This design was run with a modified .lib file in place of the original IHP SG13G2 PDK's. Gate delays, capacitances and power were changed (see the excerpt below), so these are not the results of the original IHP SG13G2. The PDK's .lef, .gds and wire RC files are unchanged.

`config.mk`:
```
export PLATFORM = ihp-sg13g2
export DESIGN_NAME = spi_req_arbiter
export DESIGN_NICKNAME = d
export VERILOG_FILES = /design/src/rtl/spi_req_arbiter_pkg.sv /design/src/rtl/spi_req_arbiter_rr_pick.sv /design/src/rtl/spi_req_arbiter.sv
export SDC_FILE = /design/constraint.sdc
export NUM_CORES = 1
export LEC_CHECK = 0
export BUFFER_PORTS_ARGS = -buffer_cell sg13g2_buf_2
export CAP_MARGIN = 5
export CELL_PAD_IN_SITES_DETAIL_PLACEMENT = 0
export CELL_PAD_IN_SITES_GLOBAL_PLACEMENT = 1
export CORE_ASPECT_RATIO = 0.9
export CORE_UTILIZATION = 30
export DETAILED_ROUTE_END_ITERATION = 10
export LIB_FILES = /design/modified/sg13g2_stdcell_typ_1p20V_25C.lib
export PLACE_DENSITY = 0.83
export SLEW_MARGIN = 20
export SYNTH_ARGS = -nofsm -noshare
export SYNTH_HDL_FRONTEND = slang
export SYNTH_HIERARCHICAL = 1
export SYNTH_SLANG_ARGS = --single-unit
```
`constraint.sdc`:
```
create_clock -name clk -period 1.8 [get_ports clk]
set_input_delay 0.09 -clock clk [delete_from_list [all_inputs] [get_ports clk]]
set_output_delay 0.09 -clock clk [all_outputs]
set_load 0.1 [all_outputs]
```
`src/rtl/spi_req_arbiter_pkg.sv`:
```
// Shared constants and state encoding for the SPI request arbiter.
// The width defaults are common to the arbiter and the SPI master it feeds.
package spi_req_arbiter_pkg;

    localparam int SPI_A_WIDTH  = 8;
    localparam int SPI_D_WIDTH  = 16;
    localparam int ARB_N_REQ    = 4;
    localparam int ARB_START_TO = 4;

    typedef enum logic [2:0] {
        IDLE    = 3'd0,
        LAUNCH  = 3'd1,
        WAIT_LO = 3'd2,
        WAIT_HI = 3'd3,
        FINISH  = 3'd4
    } arb_state_t;

endpackage

```
`src/rtl/spi_req_arbiter_rr_pick.sv`:
```
// Round-robin priority pick: one-hot select of the first set request found
// when searching upward from index ptr, wrapping modulo N_REQ.
module rr_pick
    import spi_req_arbiter_pkg::*;
#(
    parameter int N_REQ = ARB_N_REQ,
    parameter int PW    = (N_REQ > 1) ? $clog2(N_REQ) : 1
) (
    input  logic [N_REQ-1:0] req,
    input  logic [PW-1:0]    ptr,
    output logic [N_REQ-1:0] sel
);

    logic found;

    // For each search distance from ptr, take the requester at that distance
    // if nothing closer was already taken.
    always_comb begin
        sel   = '0;
        found = 1'b0;
        for (int d = 0; d < N_REQ; d++) begin
            for (int j = 0; j < N_REQ; j++) begin
                if (!found && req[j] && (((j + N_REQ - int'(ptr)) % N_REQ) == d)) begin
                    sel[j] = 1'b1;
                    found  = 1'b1;
                end
            end
        end
    end

endmodule

```
`src/rtl/spi_req_arbiter.sv`:
```
// Arbitrates N_REQ requesters onto a single SPI master, one transaction at
// a time, with a start timeout in case the master never drops chip select.
//
// state   | meaning
// --------+---------------------------------------------------------------
// IDLE    | no transaction; grant the round-robin winner when m_cs is high
// LAUNCH  | operands registered; m_start pulses for this one cycle
// WAIT_LO | waiting for m_cs to fall; timeout raises err and returns idle
// WAIT_HI | transfer in progress; waiting for m_cs to rise again
// FINISH  | done pulse for the granted requester; read data already loaded
module spi_req_arbiter
    import spi_req_arbiter_pkg::*;
#(
    parameter int N_REQ    = ARB_N_REQ,
    parameter int A_WIDTH  = SPI_A_WIDTH,
    parameter int D_WIDTH  = SPI_D_WIDTH,
    parameter int START_TO = ARB_START_TO
) (
    input  logic                       clk,
    input  logic                       rst,
    input  logic [N_REQ-1:0]           req,
    input  logic [N_REQ-1:0]           req_rw,
    input  logic [N_REQ*A_WIDTH-1:0]   req_addr,
    input  logic [N_REQ*D_WIDTH-1:0]   req_wdata,
    output logic [N_REQ-1:0]           gnt,
    output logic [N_REQ-1:0]           done,
    output logic [D_WIDTH-1:0]         rdata,
    output logic                       err,
    output logic                       m_start,
    output logic                       m_r_w,
    output logic [A_WIDTH-1:0]         m_addr,
    output logic [D_WIDTH-1:0]         m_wdata,
    input  logic                       m_cs,
    input  logic [D_WIDTH-1:0]         m_rdata
);

    localparam int PW = (N_REQ > 1) ? $clog2(N_REQ) : 1;
    localparam int TW = (START_TO > 1) ? $clog2(START_TO) : 1;

    arb_state_t         state, state_nxt;
    logic [PW-1:0]      ptr, ptr_nxt;
    logic [N_REQ-1:0]   sel, gsel;
    logic [TW-1:0]      to_cnt;
    logic               launch, timeout, rd_load;
    logic               sel_rw;
    logic [A_WIDTH-1:0] sel_addr;
    logic [D_WIDTH-1:0] sel_wdata;

    rr_pick #(.N_REQ(N_REQ), .PW(PW)) u_rr_pick (
        .req (req),
        .ptr (ptr),
        .sel (sel)
    );

    // gnt is decided in the IDLE cycle itself and is forced low while rst is
    // held, since requests may already be high during reset.
    assign gnt = sel & {N_REQ{launch & ~rst}};

    // Operands of the winner and the pointer value that follows it.
    always_comb begin
        ptr_nxt   = ptr;
        sel_rw    = 1'b0;
        sel_addr  = '0;
        sel_wdata = '0;
        for (int k = 0; k < N_REQ; k++) begin
            if (sel[k]) begin
                ptr_nxt   = PW'((k + 1) % N_REQ);
                sel_rw    = req_rw[k];
                sel_addr  = req_addr[k*A_WIDTH +: A_WIDTH];
                sel_wdata = req_wdata[k*D_WIDTH +: D_WIDTH];
            end
        end
    end

    // Next-state logic and the state-decoded strobes.
    always_comb begin
        state_nxt = state;
        launch    = 1'b0;
        timeout   = 1'b0;
        rd_load   = 1'b0;
        m_start   = 1'b0;
        done      = '0;
        case (state)
            IDLE: begin
                if ((req != '0) && m_cs) begin
                    launch    = 1'b1;
                    state_nxt = LAUNCH;
                end
            end
            LAUNCH: begin
                m_start   = 1'b1;
                state_nxt = WAIT_LO;
            end
            WAIT_LO: begin
                if (!m_cs) begin
                    state_nxt = WAIT_HI;
                end else if (to_cnt == TW'(START_TO - 1)) begin
                    timeout   = 1'b1;
                    state_nxt = IDLE;
                end
            end
            WAIT_HI: begin
                if (m_cs) begin
                    rd_load   = m_r_w;
                    state_nxt = FINISH;
                end
            end
            FINISH: begin
                done      = gsel;
                state_nxt = IDLE;
            end
            default: state_nxt = IDLE;
        endcase
    end

    // State register.
    always_ff @(posedge clk or posedge rst) begin
        if (rst) state <= IDLE;
        else     state <= state_nxt;
    end

    // Capture pointer, granted requester and operands on each grant.
    always_ff @(posedge clk or posedge rst) begin
        if (rst) begin
            ptr     <= '0;
            gsel    <= '0;
            m_r_w   <= 1'b0;
            m_addr  <= '0;
            m_wdata <= '0;
        end else if (launch) begin
            ptr     <= ptr_nxt;
            gsel    <= sel;
            m_r_w   <= sel_rw;
            m_addr  <= sel_addr;
            m_wdata <= sel_wdata;
        end
    end

    // Start timeout: cleared in LAUNCH, counts the cycles spent in WAIT_LO.
    always_ff @(posedge clk or posedge rst) begin
        if (rst)                    to_cnt <= '0;
        else if (state == LAUNCH)   to_cnt <= '0;
        else if (state == WAIT_LO)  to_cnt <= to_cnt + 1'b1;
    end

    // err pulses in the first IDLE cycle after a start timeout.
    always_ff @(posedge clk or posedge rst) begin
        if (rst) err <= 1'b0;
        else     err <= timeout;
    end

    // Read data is loaded as m_cs rises so it is valid alongside done.
    always_ff @(posedge clk or posedge rst) begin
        if (rst)          rdata <= '0;
        else if (rd_load) rdata <= m_rdata;
    end

endmodule

```
`ihp-sg13g2_excerpts/config.mk`:
```
# Some lines of ihp-sg13g2/config.mk
# The design's config.mk overrides what is set with ?=.
export DONT_USE_CELLS += \
sg13g2_lgcp_1 \
sg13g2_sighold \
sg13g2_slgcp_1 \
sg13g2_dfrbp_2
export CORE_MARGIN ?= 17.5
export PLACE_DENSITY ?= 0.65
export MIN_ROUTING_LAYER    ?= Metal2
export MAX_ROUTING_LAYER    ?= Metal5
```
`ihp-sg13g2_excerpts/tech.lef`:
```
# Some lines of ihp-sg13g2/lef/sg13g2_tech.lef
LAYER Metal2
  TYPE ROUTING ;
  DIRECTION VERTICAL ;
  PITCH 0.48 ;
  WIDTH 0.20 ;
END Metal2
LAYER Metal3
  TYPE ROUTING ;
  DIRECTION HORIZONTAL ;
  PITCH 0.42 ;
  WIDTH 0.20 ;
END Metal3
LAYER Metal4
  TYPE ROUTING ;
  DIRECTION VERTICAL ;
  PITCH 0.48 ;
  WIDTH 0.20 ;
END Metal4
LAYER Metal5
  TYPE ROUTING ;
  DIRECTION HORIZONTAL ;
  PITCH 0.42 ;
  WIDTH 0.20 ;
END Metal5
# Some lines of ihp-sg13g2/lef/sg13g2_stdcell.lef
SITE CoreSite
  CLASS CORE ;
  SIZE 0.48 BY 3.78 ;
END CoreSite
```
`ihp-sg13g2_excerpts/setRC.tcl`:
```
# Some lines of ihp-sg13g2/setRC.tcl
# kohm/um and pF/um, for estimates until the routed wires are extracted.
set_layer_rc -layer Metal2 -resistance 2.53519E-03 -capacitance 1.69121E-04
set_layer_rc -layer Metal3 -resistance 1.54329E-03 -capacitance 1.82832E-04
set_layer_rc -layer Metal4 -resistance 6.31424E-04 -capacitance 1.66454E-04
set_layer_rc -layer Metal5 -resistance 6.84051E-04 -capacitance 8.57431E-05
set_wire_rc -signal -resistance 2.07259E-03 -capacitance 1.73072E-04
set_wire_rc -clock -resistance 2.48603E-03 -capacitance 1.44812E-04
```
`ihp-sg13g2_excerpts/modified/cells.lib`:
```
/* modified .lib: these are not the original PDK's values */
/* Excerpt of the modified library that the flow read. Cells: for some kinds of gate, the type with
   the most total area after synthesis (run 1). It also covers part of the worst setup path after
   synthesis (run 1). Delay tables are given for some arcs of that path, cut to the rows and columns
   near its slews and loads. Further tables are examples, with their first few index points only.
   Other cells, attributes and tables are omitted. */
/* /design/modified/sg13g2_stdcell_typ_1p20V_25C.lib (modified) */
library (sg13g2_stdcell_typ_1p20V_25C) {
  delay_model : table_lookup;
  capacitive_load_unit (1,pf);
  leakage_power_unit : "1pW";
  time_unit : "1ns";
  voltage_unit : "1V";
  nom_voltage : 1.2;
  power_lut_template (POWER_7x7ds1) {
    variable_1 : input_transition_time;
    variable_2 : total_output_net_capacitance;
  }
  lu_table_template (TIMING_DELAY_7x7ds1) {
    variable_1 : input_net_transition;
    variable_2 : total_output_net_capacitance;
  }
  power_lut_template (passive_POWER_7x1ds1) {
    variable_1 : input_transition_time;
  }
  cell (sg13g2_a21oi_1) {
    area : 9.072;
    cell_leakage_power : 80.1339;
    pin (Y) {
      direction : "output";
      function : "!((A1*A2)+B1)";
      timing () {
        related_pin : "A1";
        timing_sense : negative_unate;
        timing_type : combinational;
        cell_rise (TIMING_DELAY_7x7ds1) {
          index_1 ("0.0186, 0.0966, 0.174");
          index_2 ("0.001, 0.0234, 0.039");
          values ( \
            "0.0422192, 0.160833, 0.241862", \
            "0.065383, 0.190046, 0.271457", \
            "0.0780629, 0.214607, 0.297054" \
          );
        }
      }
      internal_power () {
        related_pin : "B1";
        rise_power (POWER_7x7ds1) {
          index_1 ("0.0186, 0.0966, 0.174");
          index_2 ("0.001, 0.0234, 0.039");
          values ( \
            "0.00266778, 0.00320006, 0.00315096", \
            "0.00259707, 0.00290401, 0.00296115", \
            "0.00278027, 0.00281295, 0.00288373" \
          );
        }
      }
    }
    pin (A1) {
      direction : "input";
      capacitance : 0.00204947;
    }
    pin (A2) {
      direction : "input";
      capacitance : 0.00207365;
    }
    pin (B1) {
      direction : "input";
      capacitance : 0.00195724;
    }
  }
  cell (sg13g2_and2_1) {
    area : 9.072;
    cell_leakage_power : 115.592;
    pin (X) {
      direction : "output";
      function : "(A*B)";
      timing () {
        related_pin : "A";
        timing_sense : positive_unate;
        timing_type : combinational;
        cell_rise (TIMING_DELAY_7x7ds1) {
          index_1 ("1.263, 2.5074");
          index_2 ("0.001, 0.0234, 0.039");
          values ( \
            "0.36417, 0.505368, 0.571259", \
            "0.471441, 0.645621, 0.717477" \
          );
        }
      }
      timing () {
        related_pin : "B";
        timing_sense : positive_unate;
        timing_type : combinational;
        cell_rise (TIMING_DELAY_7x7ds1) {
          index_1 ("0.0966, 0.174");
          index_2 ("0.0648, 0.108, 0.18");
          values ( \
            "0.430057, 0.609749, 0.90864", \
            "0.463754, 0.643182, 0.942409" \
          );
        }
      }
    }
    pin (A) {
      direction : "input";
      capacitance : 0.00180522;
    }
    pin (B) {
      direction : "input";
      capacitance : 0.00180065;
    }
  }
  cell (sg13g2_buf_1) {
    area : 7.2576;
    cell_leakage_power : 77.2219;
    pin (X) {
      direction : "output";
      function : "A";
      timing () {
        related_pin : "A";
        timing_sense : positive_unate;
        timing_type : combinational;
        cell_rise (TIMING_DELAY_7x7ds1) {
          index_1 ("0.0186, 0.0966");
          index_2 ("0.001, 0.0234, 0.039");
          values ( \
            "0.055168, 0.128, 0.176369", \
            "0.0921015, 0.165643, 0.214091" \
          );
        }
      }
    }
    pin (A) {
      direction : "input";
      capacitance : 0.00185598;
    }
  }
  cell (sg13g2_dfrbpq_1) {
    area : 48.9888;
    cell_leakage_power : 510.516;
    pin (Q) {
      direction : "output";
      function : "IQ";
      timing () {
        related_pin : "CLK";
        timing_sense : non_unate;
        timing_type : rising_edge;
        cell_rise (TIMING_DELAY_7x7ds1) {
          index_1 ("0.0186, 0.0966");
          index_2 ("0.001, 0.0234");
          values ( \
            "0.148496, 0.210478", \
            "0.184189, 0.246717" \
          );
        }
      }
    }
    pin (CLK) {
      direction : "input";
      capacitance : 0.00243732;
      internal_power () {
        rise_power (passive_POWER_7x1ds1) {
          index_1 ("0.0186, 0.0966");
          values ( \
            "0.0127038, 0.0122596" \
          );
        }
      }
    }
    pin (D) {
      direction : "input";
      capacitance : 0.00124927;
    }
    pin (RESET_B) {
      direction : "input";
      capacitance : 0.00447626;
    }
    ff (IQ,IQN) {
      clear : "RESET_B'";
      clocked_on : "CLK";
      next_state : "D";
    }
  }
  cell (sg13g2_inv_1) {
    area : 5.4432;
    cell_leakage_power : 49.1425;
    pin (Y) {
      direction : "output";
      function : "!(A)";
      timing () {
        related_pin : "A";
        timing_sense : negative_unate;
        timing_type : combinational;
        cell_rise (TIMING_DELAY_7x7ds1) {
          index_1 ("0.0186, 0.0966, 0.174");
          index_2 ("0.18, 0.3");
          values ( \
            "0.766896, 1.25725", \
            "0.834051, 1.32343", \
            "0.89528, 1.3862" \
          );
        }
      }
    }
    pin (A) {
      direction : "input";
      capacitance : 0.0025807;
    }
  }
  cell (sg13g2_mux2_1) {
    area : 18.144;
    cell_leakage_power : 152.73;
    pin (X) {
      direction : "output";
      function : "(!S*A0)+(S*A1)";
      timing () {
        related_pin : "A0";
        timing_sense : positive_unate;
        timing_type : combinational;
        cell_rise (TIMING_DELAY_7x7ds1) {
          index_1 ("0.0186, 0.0966, 0.174");
          index_2 ("0.001, 0.0234, 0.039");
          values ( \
            "0.0847611, 0.160528, 0.208152", \
            "0.122863, 0.198986, 0.246714", \
            "0.14879, 0.225872, 0.273753" \
          );
        }
      }
      internal_power () {
        related_pin : "S";
        rise_power (POWER_7x7ds1) {
          index_1 ("0.0186, 0.0966");
          index_2 ("0.001, 0.0234");
          values ( \
            "0.00934907, 0.00974109", \
            "0.00925499, 0.00962713" \
          );
        }
      }
    }
    pin (A0) {
      direction : "input";
      capacitance : 0.00266933;
    }
    pin (A1) {
      direction : "input";
      capacitance : 0.00276923;
    }
    pin (S) {
      direction : "input";
      capacitance : 0.0048483;
    }
  }
  cell (sg13g2_nand2_1) {
    area : 7.2576;
    cell_leakage_power : 46.31;
    pin (Y) {
      direction : "output";
      function : "!(A*B)";
      timing () {
        related_pin : "A";
        timing_sense : negative_unate;
        timing_type : combinational;
        cell_rise (TIMING_DELAY_7x7ds1) {
          index_1 ("0.0186, 0.0966, 0.174");
          index_2 ("0.001, 0.0234, 0.039");
          values ( \
            "0.0231724, 0.0885975, 0.132698", \
            "0.0445797, 0.132103, 0.177777", \
            "0.0552629, 0.166574, 0.217703" \
          );
        }
      }
    }
    pin (A) {
      direction : "input";
      capacitance : 0.00239532;
    }
    pin (B) {
      direction : "input";
      capacitance : 0.00247184;
    }
  }
  cell (sg13g2_nor2_1) {
    area : 7.2576;
    cell_leakage_power : 92.0451;
    pin (Y) {
      direction : "output";
      function : "!(A+B)";
      timing () {
        related_pin : "A";
        timing_sense : negative_unate;
        timing_type : combinational;
        cell_rise (TIMING_DELAY_7x7ds1) {
          index_1 ("0.0186, 0.0966");
          index_2 ("0.001, 0.0234, 0.039");
          values ( \
            "0.0385921, 0.159084, 0.24168", \
            "0.0603618, 0.187717, 0.270591" \
          );
        }
      }
    }
    pin (A) {
      direction : "input";
      capacitance : 0.00261498;
    }
    pin (B) {
      direction : "input";
      capacitance : 0.00251039;
    }
  }
  cell (sg13g2_o21ai_1) {
    area : 9.072;
    cell_leakage_power : 130.439;
    pin (Y) {
      direction : "output";
      function : "!((A1+A2)*B1)";
      timing () {
        related_pin : "A1";
        timing_sense : negative_unate;
        timing_type : combinational;
        cell_rise (TIMING_DELAY_7x7ds1) {
          index_1 ("0.0186, 0.0966");
          index_2 ("0.001, 0.0234");
          values ( \
            "0.0735256, 0.24599", \
            "0.104883, 0.281635" \
          );
        }
      }
    }
    pin (A1) {
      direction : "input";
      capacitance : 0.0030344;
    }
    pin (A2) {
      direction : "input";
      capacitance : 0.00300654;
    }
    pin (B1) {
      direction : "input";
      capacitance : 0.00288867;
    }
  }
  cell (sg13g2_or2_1) {
    area : 9.072;
    cell_leakage_power : 126.385;
    pin (X) {
      direction : "output";
      function : "(A+B)";
      timing () {
        related_pin : "A";
        timing_sense : positive_unate;
        timing_type : combinational;
        cell_rise (TIMING_DELAY_7x7ds1) {
          index_1 ("0.0186, 0.0966, 0.174");
          index_2 ("0.001, 0.0234");
          values ( \
            "0.0450934, 0.0978728", \
            "0.0748243, 0.128022", \
            "0.0939976, 0.147891" \
          );
        }
      }
    }
    pin (A) {
      direction : "input";
      capacitance : 0.00239469;
    }
    pin (B) {
      direction : "input";
      capacitance : 0.00222821;
    }
  }
}
```
The following results are with the modified .lib, not the original.
* Cells and area after synthesis (run 1), for the excerpt's cell types
** Instances and area
- dfrbpq_1 :: count 53, area 2596.4 µm²
- a21oi_1 :: count 84, area 762.0 µm²
- mux2_1 :: count 20, area 362.9 µm²
- o21ai_1 :: count 36, area 326.6 µm²
- nor2_1 :: count 33, area 239.5 µm²
- nand2_1 :: count 29, area 210.5 µm²
- inv_1 :: count 36, area 196.0 µm²
- buf_1 :: count 26, area 188.7 µm²
- and2_1 :: count 10, area 90.7 µm²
- or2_1 :: count 1, area 9.1 µm²
- types not in the excerpt (11) :: count 48, area 552.4 µm²
- total :: count 376, area 5534.7 µm²

* Cell delays on the worst setup path before layout (run 1)
No wires, ideal clock.
** Launch
- Kind :: input to output
- Arrival at the input port :: 0.0900 ns
** Arc by arc
- inv_1 :: pins A to Y, edges fall to rise, input slew 0.0000 ns, output load 0.2395 pF, arc delay 0.9942 ns
- and2_1 :: pins A to X, edges rise to rise, input slew 1.4335 ns, output load 0.0074 pF, arc delay 0.4202 ns
- and2_1 :: pins B to X, edges rise to rise, input slew 0.1163 ns, output load 0.1000 pF, arc delay 0.5850 ns
** At the end point
- Arrival time :: 2.0894 ns
- Required time :: 1.7100 ns
- Path slack :: -0.3794 ns

The following results are with the modified .lib, not the original.
==> results of run 1 <==
-- Yosys cell counts --
library cell / number / area [sq um]
a221oi_1: 1 / 14.52
or2_1: 1 / 9.072
inv_1: 36 / 196.0
buf_8: 2 / 47.17
buf_4: 1 / 14.52
nor2_1: 33 / 239.5
a21o_1: 3 / 38.10
nor4_2: 1 / 21.77
nor3_1: 3 / 27.22
and2_1: 10 / 90.72
buf_1: 26 / 188.7
mux2_1: 20 / 362.9
nand2b_1: 3 / 27.22
a22oi_1: 27 / 292.9
nand2_1: 29 / 210.5
buf_2: 2 / 18.14
o21ai_1: 36 / 326.6
dfrbpq_1: 53 / 2596
a21oi_1: 84 / 762.0
inv_2: 1 / 7.258
nor4_1: 4 / 43.55
-- cells in the final DEF (no fill, tap or decap) --
master    synthesis  final
a21oi_1          84     83
a21oi_2           0      1
a21o_1            3      3
o21ai_1          36     36
buf_8             2      9
nor3_1            3      3
dfrbpq_1         53     53
a221oi_1          1      1
buf_1            26     53
nand2b_1          3      3
or2_1             1      1
nor2_1           33     33
buf_2             2    178
nor4_1            4      4
inv_2             1      2
inv_1            36     38
nand2_1          29     29
a22oi_1          27     27
nor4_2            1      1
mux2_1           20     20
and2_1           10     10
-- report_power, final --
| group | internal, W | switching (W) | total (W) |
|---|---|---|---|
| combinational | 0.000737 | 0.00237 | 0.00311 |
| clock | 0.000280 | 0.000264 | 0.000545 |
| sequential | 0.00272 | 0.000189 | 0.00291 |
| total | 0.00374 | 0.00282 | 0.00656 |
-- worst max path at each step --
stage / to / slack [ps] / cells after the start
floorplan: gnt[0] / 210 / 3
global placement: m_wdata[8] / 300 / 9
detailed placement: m_wdata[9] / 230 / 9
CTS: gnt[0] / 90 / 7
global route: gnt[0] / 60 / 5
finish: gnt[0] / 220 / 5
-- flip-flops by register name, indices dropped and copies added (netlist names) --
register,flops
to_cnt,2
state,3
m_wdata,16
err,1
m_addr,8
gsel,4
ptr,2
rdata,16
m_r_w,1
-- metal layers --
metal | track usage | routed length [um]
Metal2 | 0.1662 | 7602
Metal3 | 0.1334 | 8386
Metal5 | 0 | 0
Metal4 | 0.0003109 | 171
-- worst max-delay path, stage by stage, from the launching register on --
cell,delay (ps)
dfrbpq_1,220
nand2b_1,150
nor4_2,250
and2_1,260
and2_1,160
buf_2,250
-- cell families (layout without fill, tap and decap cells) --
| logic type | count (synthesis) | after routing | synth area share |
|---|---|---|---|
| AO/OA/AOI/OAI | 151 | 151 | 0.2591 |
| flip-flops | 53 | 53 | 0.4691 |
| AND/OR/NAND/NOR | 84 | 84 | 0.1210 |
| buffers and inverters | 68 | 280 | 0.08523 |
| multiplexers | 20 | 20 | 0.06556 |
-- stage by stage --
stage,cells,hold slack [ps],cell area [sq um],worst slack [ps],utilization
CTS,588,90.60,7497,88.80,0.4216
detailed placement,576,263.1,7268,227.2,0.4087
finish,588,104.7,7503,223.7,0.4219
floorplan,376,209.9,5538,211.8,-
global placement,576,262.7,7268,297.7,0.4087
global route,588,82.66,7503,62.41,0.4219
-- area by class of cell --
class / instances / area [sq um] / area share
Sequential cell: 53 / 2596 / 0.3461
Multi-Input combinational cell: 255 / 2473 / 0.3296
Timing Repair Buffer: 231 / 1999 / 0.2665
Clock buffer: 9 / 212.3 / 0.02830
Inverter: 37 / 205.0 / 0.02733
Clock inverter: 3 / 16.33 / 0.002177
-- timing repair --
action,CTS,global route
setup endpoints to repair,0,1
setup buffers,0,0
resized for setup,0,1
endpoints found under the hold margin,0,0
hold buffers,0,0
==> results.md, run 1 <==
* Num Clock Sinks at 53
* Grt ovf at 0
* CTS max path bufs at 2
* Status: completed
* Achievable Freq at 634.4 MHz
* I/O pin cnt at 174
* Worst-skew pair later-pin latency at 190 ps
* RSZ-0062 raised after global routing: no
* Area growth syn-to-layout at 35.53%
* VDD IR max at 5.712 mV
* Tapcells at 0
* GP Congestion at 0.6046
* Site Rows at 33
* Final Hold Viols at 0
* Final period util at 0.8757
* Cell variety after synth at 21
* Layout Nets at 710
* Post-route DRC at 0
* Startpoint types: register
* TritonRoute pass-1 iters at 5
* Initial antenna violation count at 0
* CTS tree: done
* Cts bufs inserted at 9
* GRT Total Usage at 0.07432
* DRT antenna net count at 0
* Core Box Area at 17780 sq um
* Max cap viols at 0
* Routed WL at 16.16 mm
* Crit path from: state[2]
* Share of layout cells above drive strength 1 at 0.3248
* CP Max Fanout at 8
* Drt via density at 5.628
* Cell Pwr Density at 874.4 nW/um^2
* Hold Path Origin: m_rdata[10]
* DR WL/cell at 27.48 um
* CTS clk-pin slew, worst paths at 30 ps
* Worst slew margin at 0.8854
* Post-DP HPWL at 13.60 mm
* Critical Path AT at 1490 ps
* Routed vias at 3309
* Power Total at 0.006560 W
* Worst-margin pin slew at 287.3 ps
* Final Skew at 1.939 ps
* Hold Path End: rdata[10]
* Syn Area/Cell at 14.72 sq um
* Vias in the first global route at 3503
* Slew Limit Fails at 0
* Critical Path End Type: output pin
* Setup-failing EPs final at 0
* CP Class: register to output pin
* Syn Std Cell Area at 5536 sq um
* Setup TNS at 0 ps
* Die Span X at 178.2 um
* Register area share after synthesis at 0.4691
* Fillers at 1137
* Die ar. at 29200 sq um
* Diode count at 0
* Max-fanout violation count at 0
* P_leak at 424.5 nW
* #FFs+latches synth at 53
* Minimum clock period at 1576 ps
* Post-Synthesis Cells at 376
* CTS Root Cell: buf_8
* Largest net degree at the start of global routing at 9
* RR Startpoint: ptr[1]
* Starting Density at 0.3113
* Die H at 163.9 um
* Htree depth at 3
* WHS Path Cells at 2
* IO Port Bufs at 173
* Reg2reg setup slack at 340 ps
* Reg2reg path depth at 11
* Hold Crit Class: input pin to register
* Req. time, crit path at 1710 ps
* Synth Net Count at 499
* Iter 0 DRT Violations at 265
* FF-to-FF End: m_wdata[11]
* YS warnings at 4
* First-pass GRT wire length at 24.07 mm
No activity file was read; power rests on OpenSTA's default activity.
==> run 2: changes to the inputs <==
- PLACE_DENSITY: 0.83 -> 0.8
- clock period: 1.8 -> 1.5 ns (I/O delays scaled with it)
The following results are with the modified .lib, not the original.
==> results.md, run 2 (synthesized netlist as in run 1, its figures left out) <==
* Status: completed
* Setup bufs post-CTS at 0 (unchanged)
* CP Class: register to output pin
* Iter 0 DRT Violations at 114 (-57%)
* Crit path from: state[2]
* Final Skew at 3.320 ps (+1.380 ps)
* Grt ovf at 0 (unchanged)
* Core Box Area at 17780 sq um (unchanged)
* Site Rows at 33 (unchanged)
* Max-fanout violation count at 0 (unchanged)
* Die Span X at 178.2 um (unchanged)
* Register share of total power at 0.447 (+0.003)
* VDD IR max at 10.63 mV (+86%)
* Minimum clock period at 1381 ps
* I/O pin cnt at 174 (unchanged)
* First-pass GRT wire length at 23.93 mm (-0.57%)
* Cell Pwr Density at 1038 nW/um^2 (+19%)
* RR Startpoint: ptr[1]
* Comb pwr share at 0.470 (-0.003)
* Die ar. at 29200 sq um (unchanged)
* CP Max Fanout at 8 (unchanged)
* Hold Crit Class: input pin to register
* Reg2reg path depth at 8 (-3)
* Setup WS pre-CTS at 208.9 ps (-18.34 ps)
* Min setup slack post-route at 119.2 ps (-104.6 ps)
* DR WL/cell at 26.98 um (-1.8%)
* Worst-margin pin slew at 251.5 ps (-35.85 ps)
* DRT antenna net count at 0 (unchanged)
* Worst-skew pair later-pin latency at 190 ps (about the same)
* Commonest non-fill, non-tap cell in the layout: buf_2
* IO Port Bufs at 173 (unchanged)
* Setup TNS at 0 ps (unchanged)
* # hold bufs at CTS at 0 (unchanged)
* Vias in the first global route at 3507 (+0.11%)
* Layout Nets at 717 (+0.99%)
* TritonRoute pass-1 iters at 4 (-1)
* Max cap viols at 0 (unchanged)
* Critical Path AT at 1310 ps (-180 ps)
* GRT Total Usage at 0.07360 (-0.0007166)
* Routed WL at 16.06 mm (-0.65%)
* Share of layout cells above drive strength 1 at 0.3176 (-0.007183)
* Switching share of power at 0.4278 (-0.002365)
* Largest regs: m_wdata: 16 flops, rdata: 16 flops, m_addr: 8 flops
* Reg2reg setup slack at 200 ps (-140 ps)
* Post-route DRC at 0 (unchanged)
* Area growth syn-to-layout at 36.68%
* Largest net degree at the start of global routing at 9 (unchanged)
* CTS max path bufs at 2 (unchanged)
* FF-to-FF End: m_wdata[10]
* Routed vias at 3264 (-1.4%)
* Final period util at 0.9206
* Req. time, crit path at 1420 ps (-290 ps)
* Final Hold Viols at 0 (unchanged)
* CTS clk-pin slew, worst paths at 30 ps (about the same)
* Die H at 163.9 um (unchanged)
* Slew Limit Fails at 0 (unchanged)
* Achievable Freq at 724.2 MHz
* CTS tree: done
* Tapcells at 0 (unchanged)
* Non-Filler Instances at 595 (+1.2%)
* CTS Root Cell: buf_8
* Diode count at 0 (unchanged)
* Startpoint types: register
* Post-DP HPWL at 13.51 mm (-0.65%)
* Most frequent cells in the layout: buf_2, a21oi_1, buf_1
* Drt via density at 5.486 (-2.5%)
* Clock share of power at 0.083 (about the same)
* Critical Path End Type: output pin
* Starting Density at 0.3113 (unchanged)
* Worst slew margin at 0.8997 (+0.01430)
* Num Clock Sinks at 53 (unchanged)
* RSZ-0062 raised after global routing: no
* Htree depth at 3 (unchanged)
* P_leak at 423.7 nW (-0.18%)
* Initial antenna violation count at 0 (unchanged)
* Setup-failing EPs final at 0 (unchanged)
* Internal at 0.004494 W (+20%)
* Cts bufs inserted at 9 (unchanged)
* Sw Pwr at 0.003360 W (+19%)
* Critical path destination: gnt[2]
* GP Congestion at 0.5853 (-3.2%)
* Placed insts at 583 (+1.2%)
==> run 2: layer usage <==
| metal | wire length, um | up-vias | global-route usage | part of all wire |
|---|---|---|---|---|
| Metal2 | 8705 | 1449 | 0.1785 | 0.54 |
| Metal5 | 0 | - | 0 | 0 |
| Metal3 | 7189 | 40 | 0.1216 | 0.45 |
| Metal4 | 159 | 0 | 0 | 0.0099 |
| Metal1 | - | 1775 | - | - |
==> run 2: area by class of cell <==
cell class / count / area [sq um]
fillers: 1131 / 10220
clock inverters: 3 / 16.33
inverters: 37 / 208.7
repair buffers: 238 / 2065
flip-flops and latches: 53 / 2596
clock buffers: 9 / 212.3
multi-input cells: 255 / 2468
==> run 2: worst max-delay path: stages, from the launching register on <==
cell and delay, ps:
dfrbpq_1 210, nand2b_1 150, nor4_2 130, and2_1 220, and2_1 160, buf_2 250
==> run 2: worst min-delay path by stage <==
stage           startpoint     endpoint  slack (ps)  cells past startpoint
6_report        m_rdata[4]     rdata[4]          80                      2
2_1_floorplan         m_cs     state[2]         190                      2
3_5_place_dp   m_wdata[14]  m_wdata[14]         260                      2
5_1_grt         m_rdata[2]     rdata[2]          60                      2
4_1_cts         m_rdata[2]     rdata[2]          70                      2
3_3_place_gp    m_wdata[6]   m_wdata[6]         260                      2
==> run 2: stage by stage <==
| step | power (W) | util | area, sq um | hold slack [ps] |
|---|---|---|---|---|
| 6_report | 0.007854 | 0.4255 | 7566 | 84.90 |
| 5_1_grt | 0.008247 | 0.4255 | 7566 | 60.51 |
| 4_1_cts | 0.007910 | 0.4244 | 7548 | 66.19 |
| 3_5_place_dp | 0.007247 | 0.4116 | 7319 | 265.0 |
| 3_3_place_gp | 0.007182 | 0.4116 | 7319 | 262.4 |
| 2_1_floorplan | 0.006392 | - | 5541 | 194.9 |
==> run 2: power groups by stage <==
| stage | sequential [W] | combinational [W] | clock (W) |
|---|---|---|---|
| finish | 0.00351 | 0.00369 | 0.000655 |
| global placement | 0.00352 | 0.00366 | 0 |
| floorplan | 0.00531 | 0.00108 | 0 |
| CTS | 0.00352 | 0.00371 | 0.000681 |
| global route | 0.00357 | 0.00394 | 0.000729 |
| detailed placement | 0.00353 | 0.00371 | 0 |
==> run 2: what timing repair did <==
| item | in CTS | in global routing |
|---|---|---|
| endpoints found under the hold margin | 0 | 0 |
| gates resized for setup | 0 | 4 |
| setup endpoints to repair | 0 | 3 |
==> run 3: changes to the inputs <==
--- a/constraint.sdc
+++ b/constraint.sdc
@@ -3,2 +3,2 @@
 set_output_delay 0.075 -clock clk [all_outputs]
-set_load 0.1 [all_outputs]
+set_load 0.005 [all_outputs]
The following results are with the modified .lib, not the original.
==> results.md, run 3 (synthesized netlist as in run 1, its figures left out) <==
* RSZ-0062 raised after global routing: no
* Largest net degree at the start of global routing at 9 (unchanged)
* Htree depth at 3 (unchanged)
* Diode count at 0 (unchanged)
* Num Clock Sinks at 53 (unchanged)
* CP Max Fanout at 8 (unchanged)
* Worst-skew pair later-pin latency at 190 ps (about the same)
* Starting Density at 0.3113 (unchanged)
* Final period util at 0.8987 (-0.02189)
* Cts bufs inserted at 9 (unchanged)
* CTS clk-pin slew, worst paths at 30 ps (about the same)
* Worst-margin pin slew at 234.9 ps (-16.60 ps)
* Most frequent cells in the layout: buf_2, a21oi_1, buf_1
* CTS tree: done
* Final Hold Viols at 0 (unchanged)
* P_leak at 421.5 nW (-0.52%)
* # hold bufs at CTS at 0 (unchanged)
* WHS Path Cells at 2 (unchanged)
* Max cap viols at 0 (unchanged)
* Power Total at 0.005938 W (-24%)
* Max-fanout violation count at 0 (unchanged)
* Slowest stage delay, CP at 260 ps (about the same)
* GP Congestion at 0.5849 (about the same)
* Die ar. at 29200 sq um (unchanged)
* CTS Root Cell: buf_8
* Worst slew margin at 0.9063 (+0.006621)
* Switching share of power at 0.2445 (-0.1832)
* Critical Path End Type: output pin
* Site Rows at 33 (unchanged)
* VDD IR max at 5.085 mV (-52%)
* Area growth syn-to-layout at 36.91%
* DR WL/cell at 26.76 um (-0.84%)
* Slew Limit Fails at 0 (unchanged)
* Internal at 0.004486 W (-0.18%)
* Grt ovf at 0 (unchanged)
* Minimum clock period at 1348 ps (-32.83 ps)
* Layout Nets at 719 (+0.28%)
* First-pass GRT wire length at 23.80 mm (-0.57%)
* GRT Total Usage at 0.07206 (-0.001535)
* Setup-failing EPs final at 0 (unchanged)
* Commonest non-fill, non-tap cell in the layout: buf_2
* Die Span X at 178.2 um (unchanged)
* Iter 0 DRT Violations at 156 (+37%)
* Post-DP HPWL at 13.45 mm (-0.45%)
* Vias in the first global route at 3481 (-0.74%)
* Reg2reg path depth at 9 (+1)
* Achievable Freq at 741.8 MHz (+2.4%)
* Critical-path cell list: nand2b_1 -> nor4_2 -> and2_2 -> and2_1 -> buf_2
* CTS max path bufs at 2 (unchanged)
* Routed WL at 15.97 mm (-0.51%)
* Post-route DRC at 0 (unchanged)
* Register share of total power at 0.591 (+0.144)
* Tapcells at 0 (unchanged)
* Share of layout cells above drive strength 1 at 0.3300 (+0.01234)
* Initial antenna violation count at 0 (unchanged)
* DRT antenna net count at 0 (unchanged)
* Largest regs: m_wdata: 16 flops, rdata: 16 flops, m_addr: 8 flops
* IO Port Bufs at 173 (unchanged)
* Core Box Area at 17780 sq um (unchanged)
* Status: completed
* TritonRoute pass-1 iters at 4 (unchanged)
* Critical Path AT at 1270 ps (-40 ps)
* Final Skew at 4.045 ps (+0.7254 ps)
* Routed vias at 3321 (+1.7%)
* CP Class: register to output pin
* Worst-path cell with the longest stage delay: and2_2
* Clock share of power at 0.110 (+0.027)
* Comb pwr share at 0.300 (-0.170)
* Setup TNS at 0 ps (unchanged)
* Sw Pwr at 0.001452 W (-57%)
* Die H at 163.9 um (unchanged)
* Drt via density at 5.563 (+1.4%)
* Req. time, crit path at 1420 ps (about the same)
* Hold Crit Class: input pin to register
* I/O pin cnt at 174 (unchanged)
* Fillers at 1137 (+0.53%)
* Startpoint types: register
* Cell Pwr Density at 783.5 nW/um^2 (-25%)
run 3: power groups by stage:
stage / Sequential, W / Combinational [W] / Clock [W]
floorplan: 0.00348 / 0.00100 / 0
global placement: 0.00352 / 0.00174 / 0
detailed placement: 0.00354 / 0.00178 / 0
CTS: 0.00352 / 0.00179 / 0.000678
global route: 0.00357 / 0.00204 / 0.000730
finish: 0.00351 / 0.00178 / 0.000651
run 3: through the flow:
step	cell area, sq um	hold WS (ps)	setup slack [ps]	utilization	std cells
global placement	7312	262.4	219.1	0.4112	581
global route	7579	63.92	24.03	0.4262	597
detailed placement	7312	261.7	165.6	0.4112	581
finish	7579	88.04	152.0	0.4262	597
floorplan	5538	194.9	346.9	-	376
CTS	7541	71.26	52.37	0.4240	593
run 3: layout make-up:
cell class / count / area, sq um / share of cell area
flip-flops and latches: 53 / 2596 / 0.3426
multi-input cells: 255 / 2475 / 0.3265
repair buffers: 240 / 2074 / 0.2736
clock buffers: 9 / 212.3 / 0.02801
inverters: 37 / 205.0 / 0.02705
clock inverters: 3 / 16.33 / 0.002155
run 3: critical path: cells and delay by family (launching register included):
| kind | cells | cell delay (ps) |
|---|---|---|
| simple gates | 4 | 780 |
| flops | 1 | 210 |
| buf+inv | 1 | 100 |
run 3: layer usage:
metal   wire length [um]  up-vias  global-route usage
Metal4               242        0           0.0006218
Metal1                 -     1776                   -
Metal2              8709     1501              0.1802
Metal3              7020       44              0.1144
Metal5                 0        -                   0
run 3: worst paths after layout:
check | startpoint | end | slack (ps)
setup / recovery | state[2] | gnt[1] | 150
hold / removal | m_rdata[5] | rdata[5] | 90
setup reg to reg | ptr[0] | m_wdata[1] | 190
hold reg to reg | m_addr[0] | m_addr[0] | 270
max in group asynchronous | rst | rdata[7] | 820
min in group asynchronous | rst | m_wdata[5] | 200
run 3: repair_timing:
item                                    CTS  global route
setup buffers                             0             4
endpoints found under the setup margin    0             4
gates resized for setup                   0             3
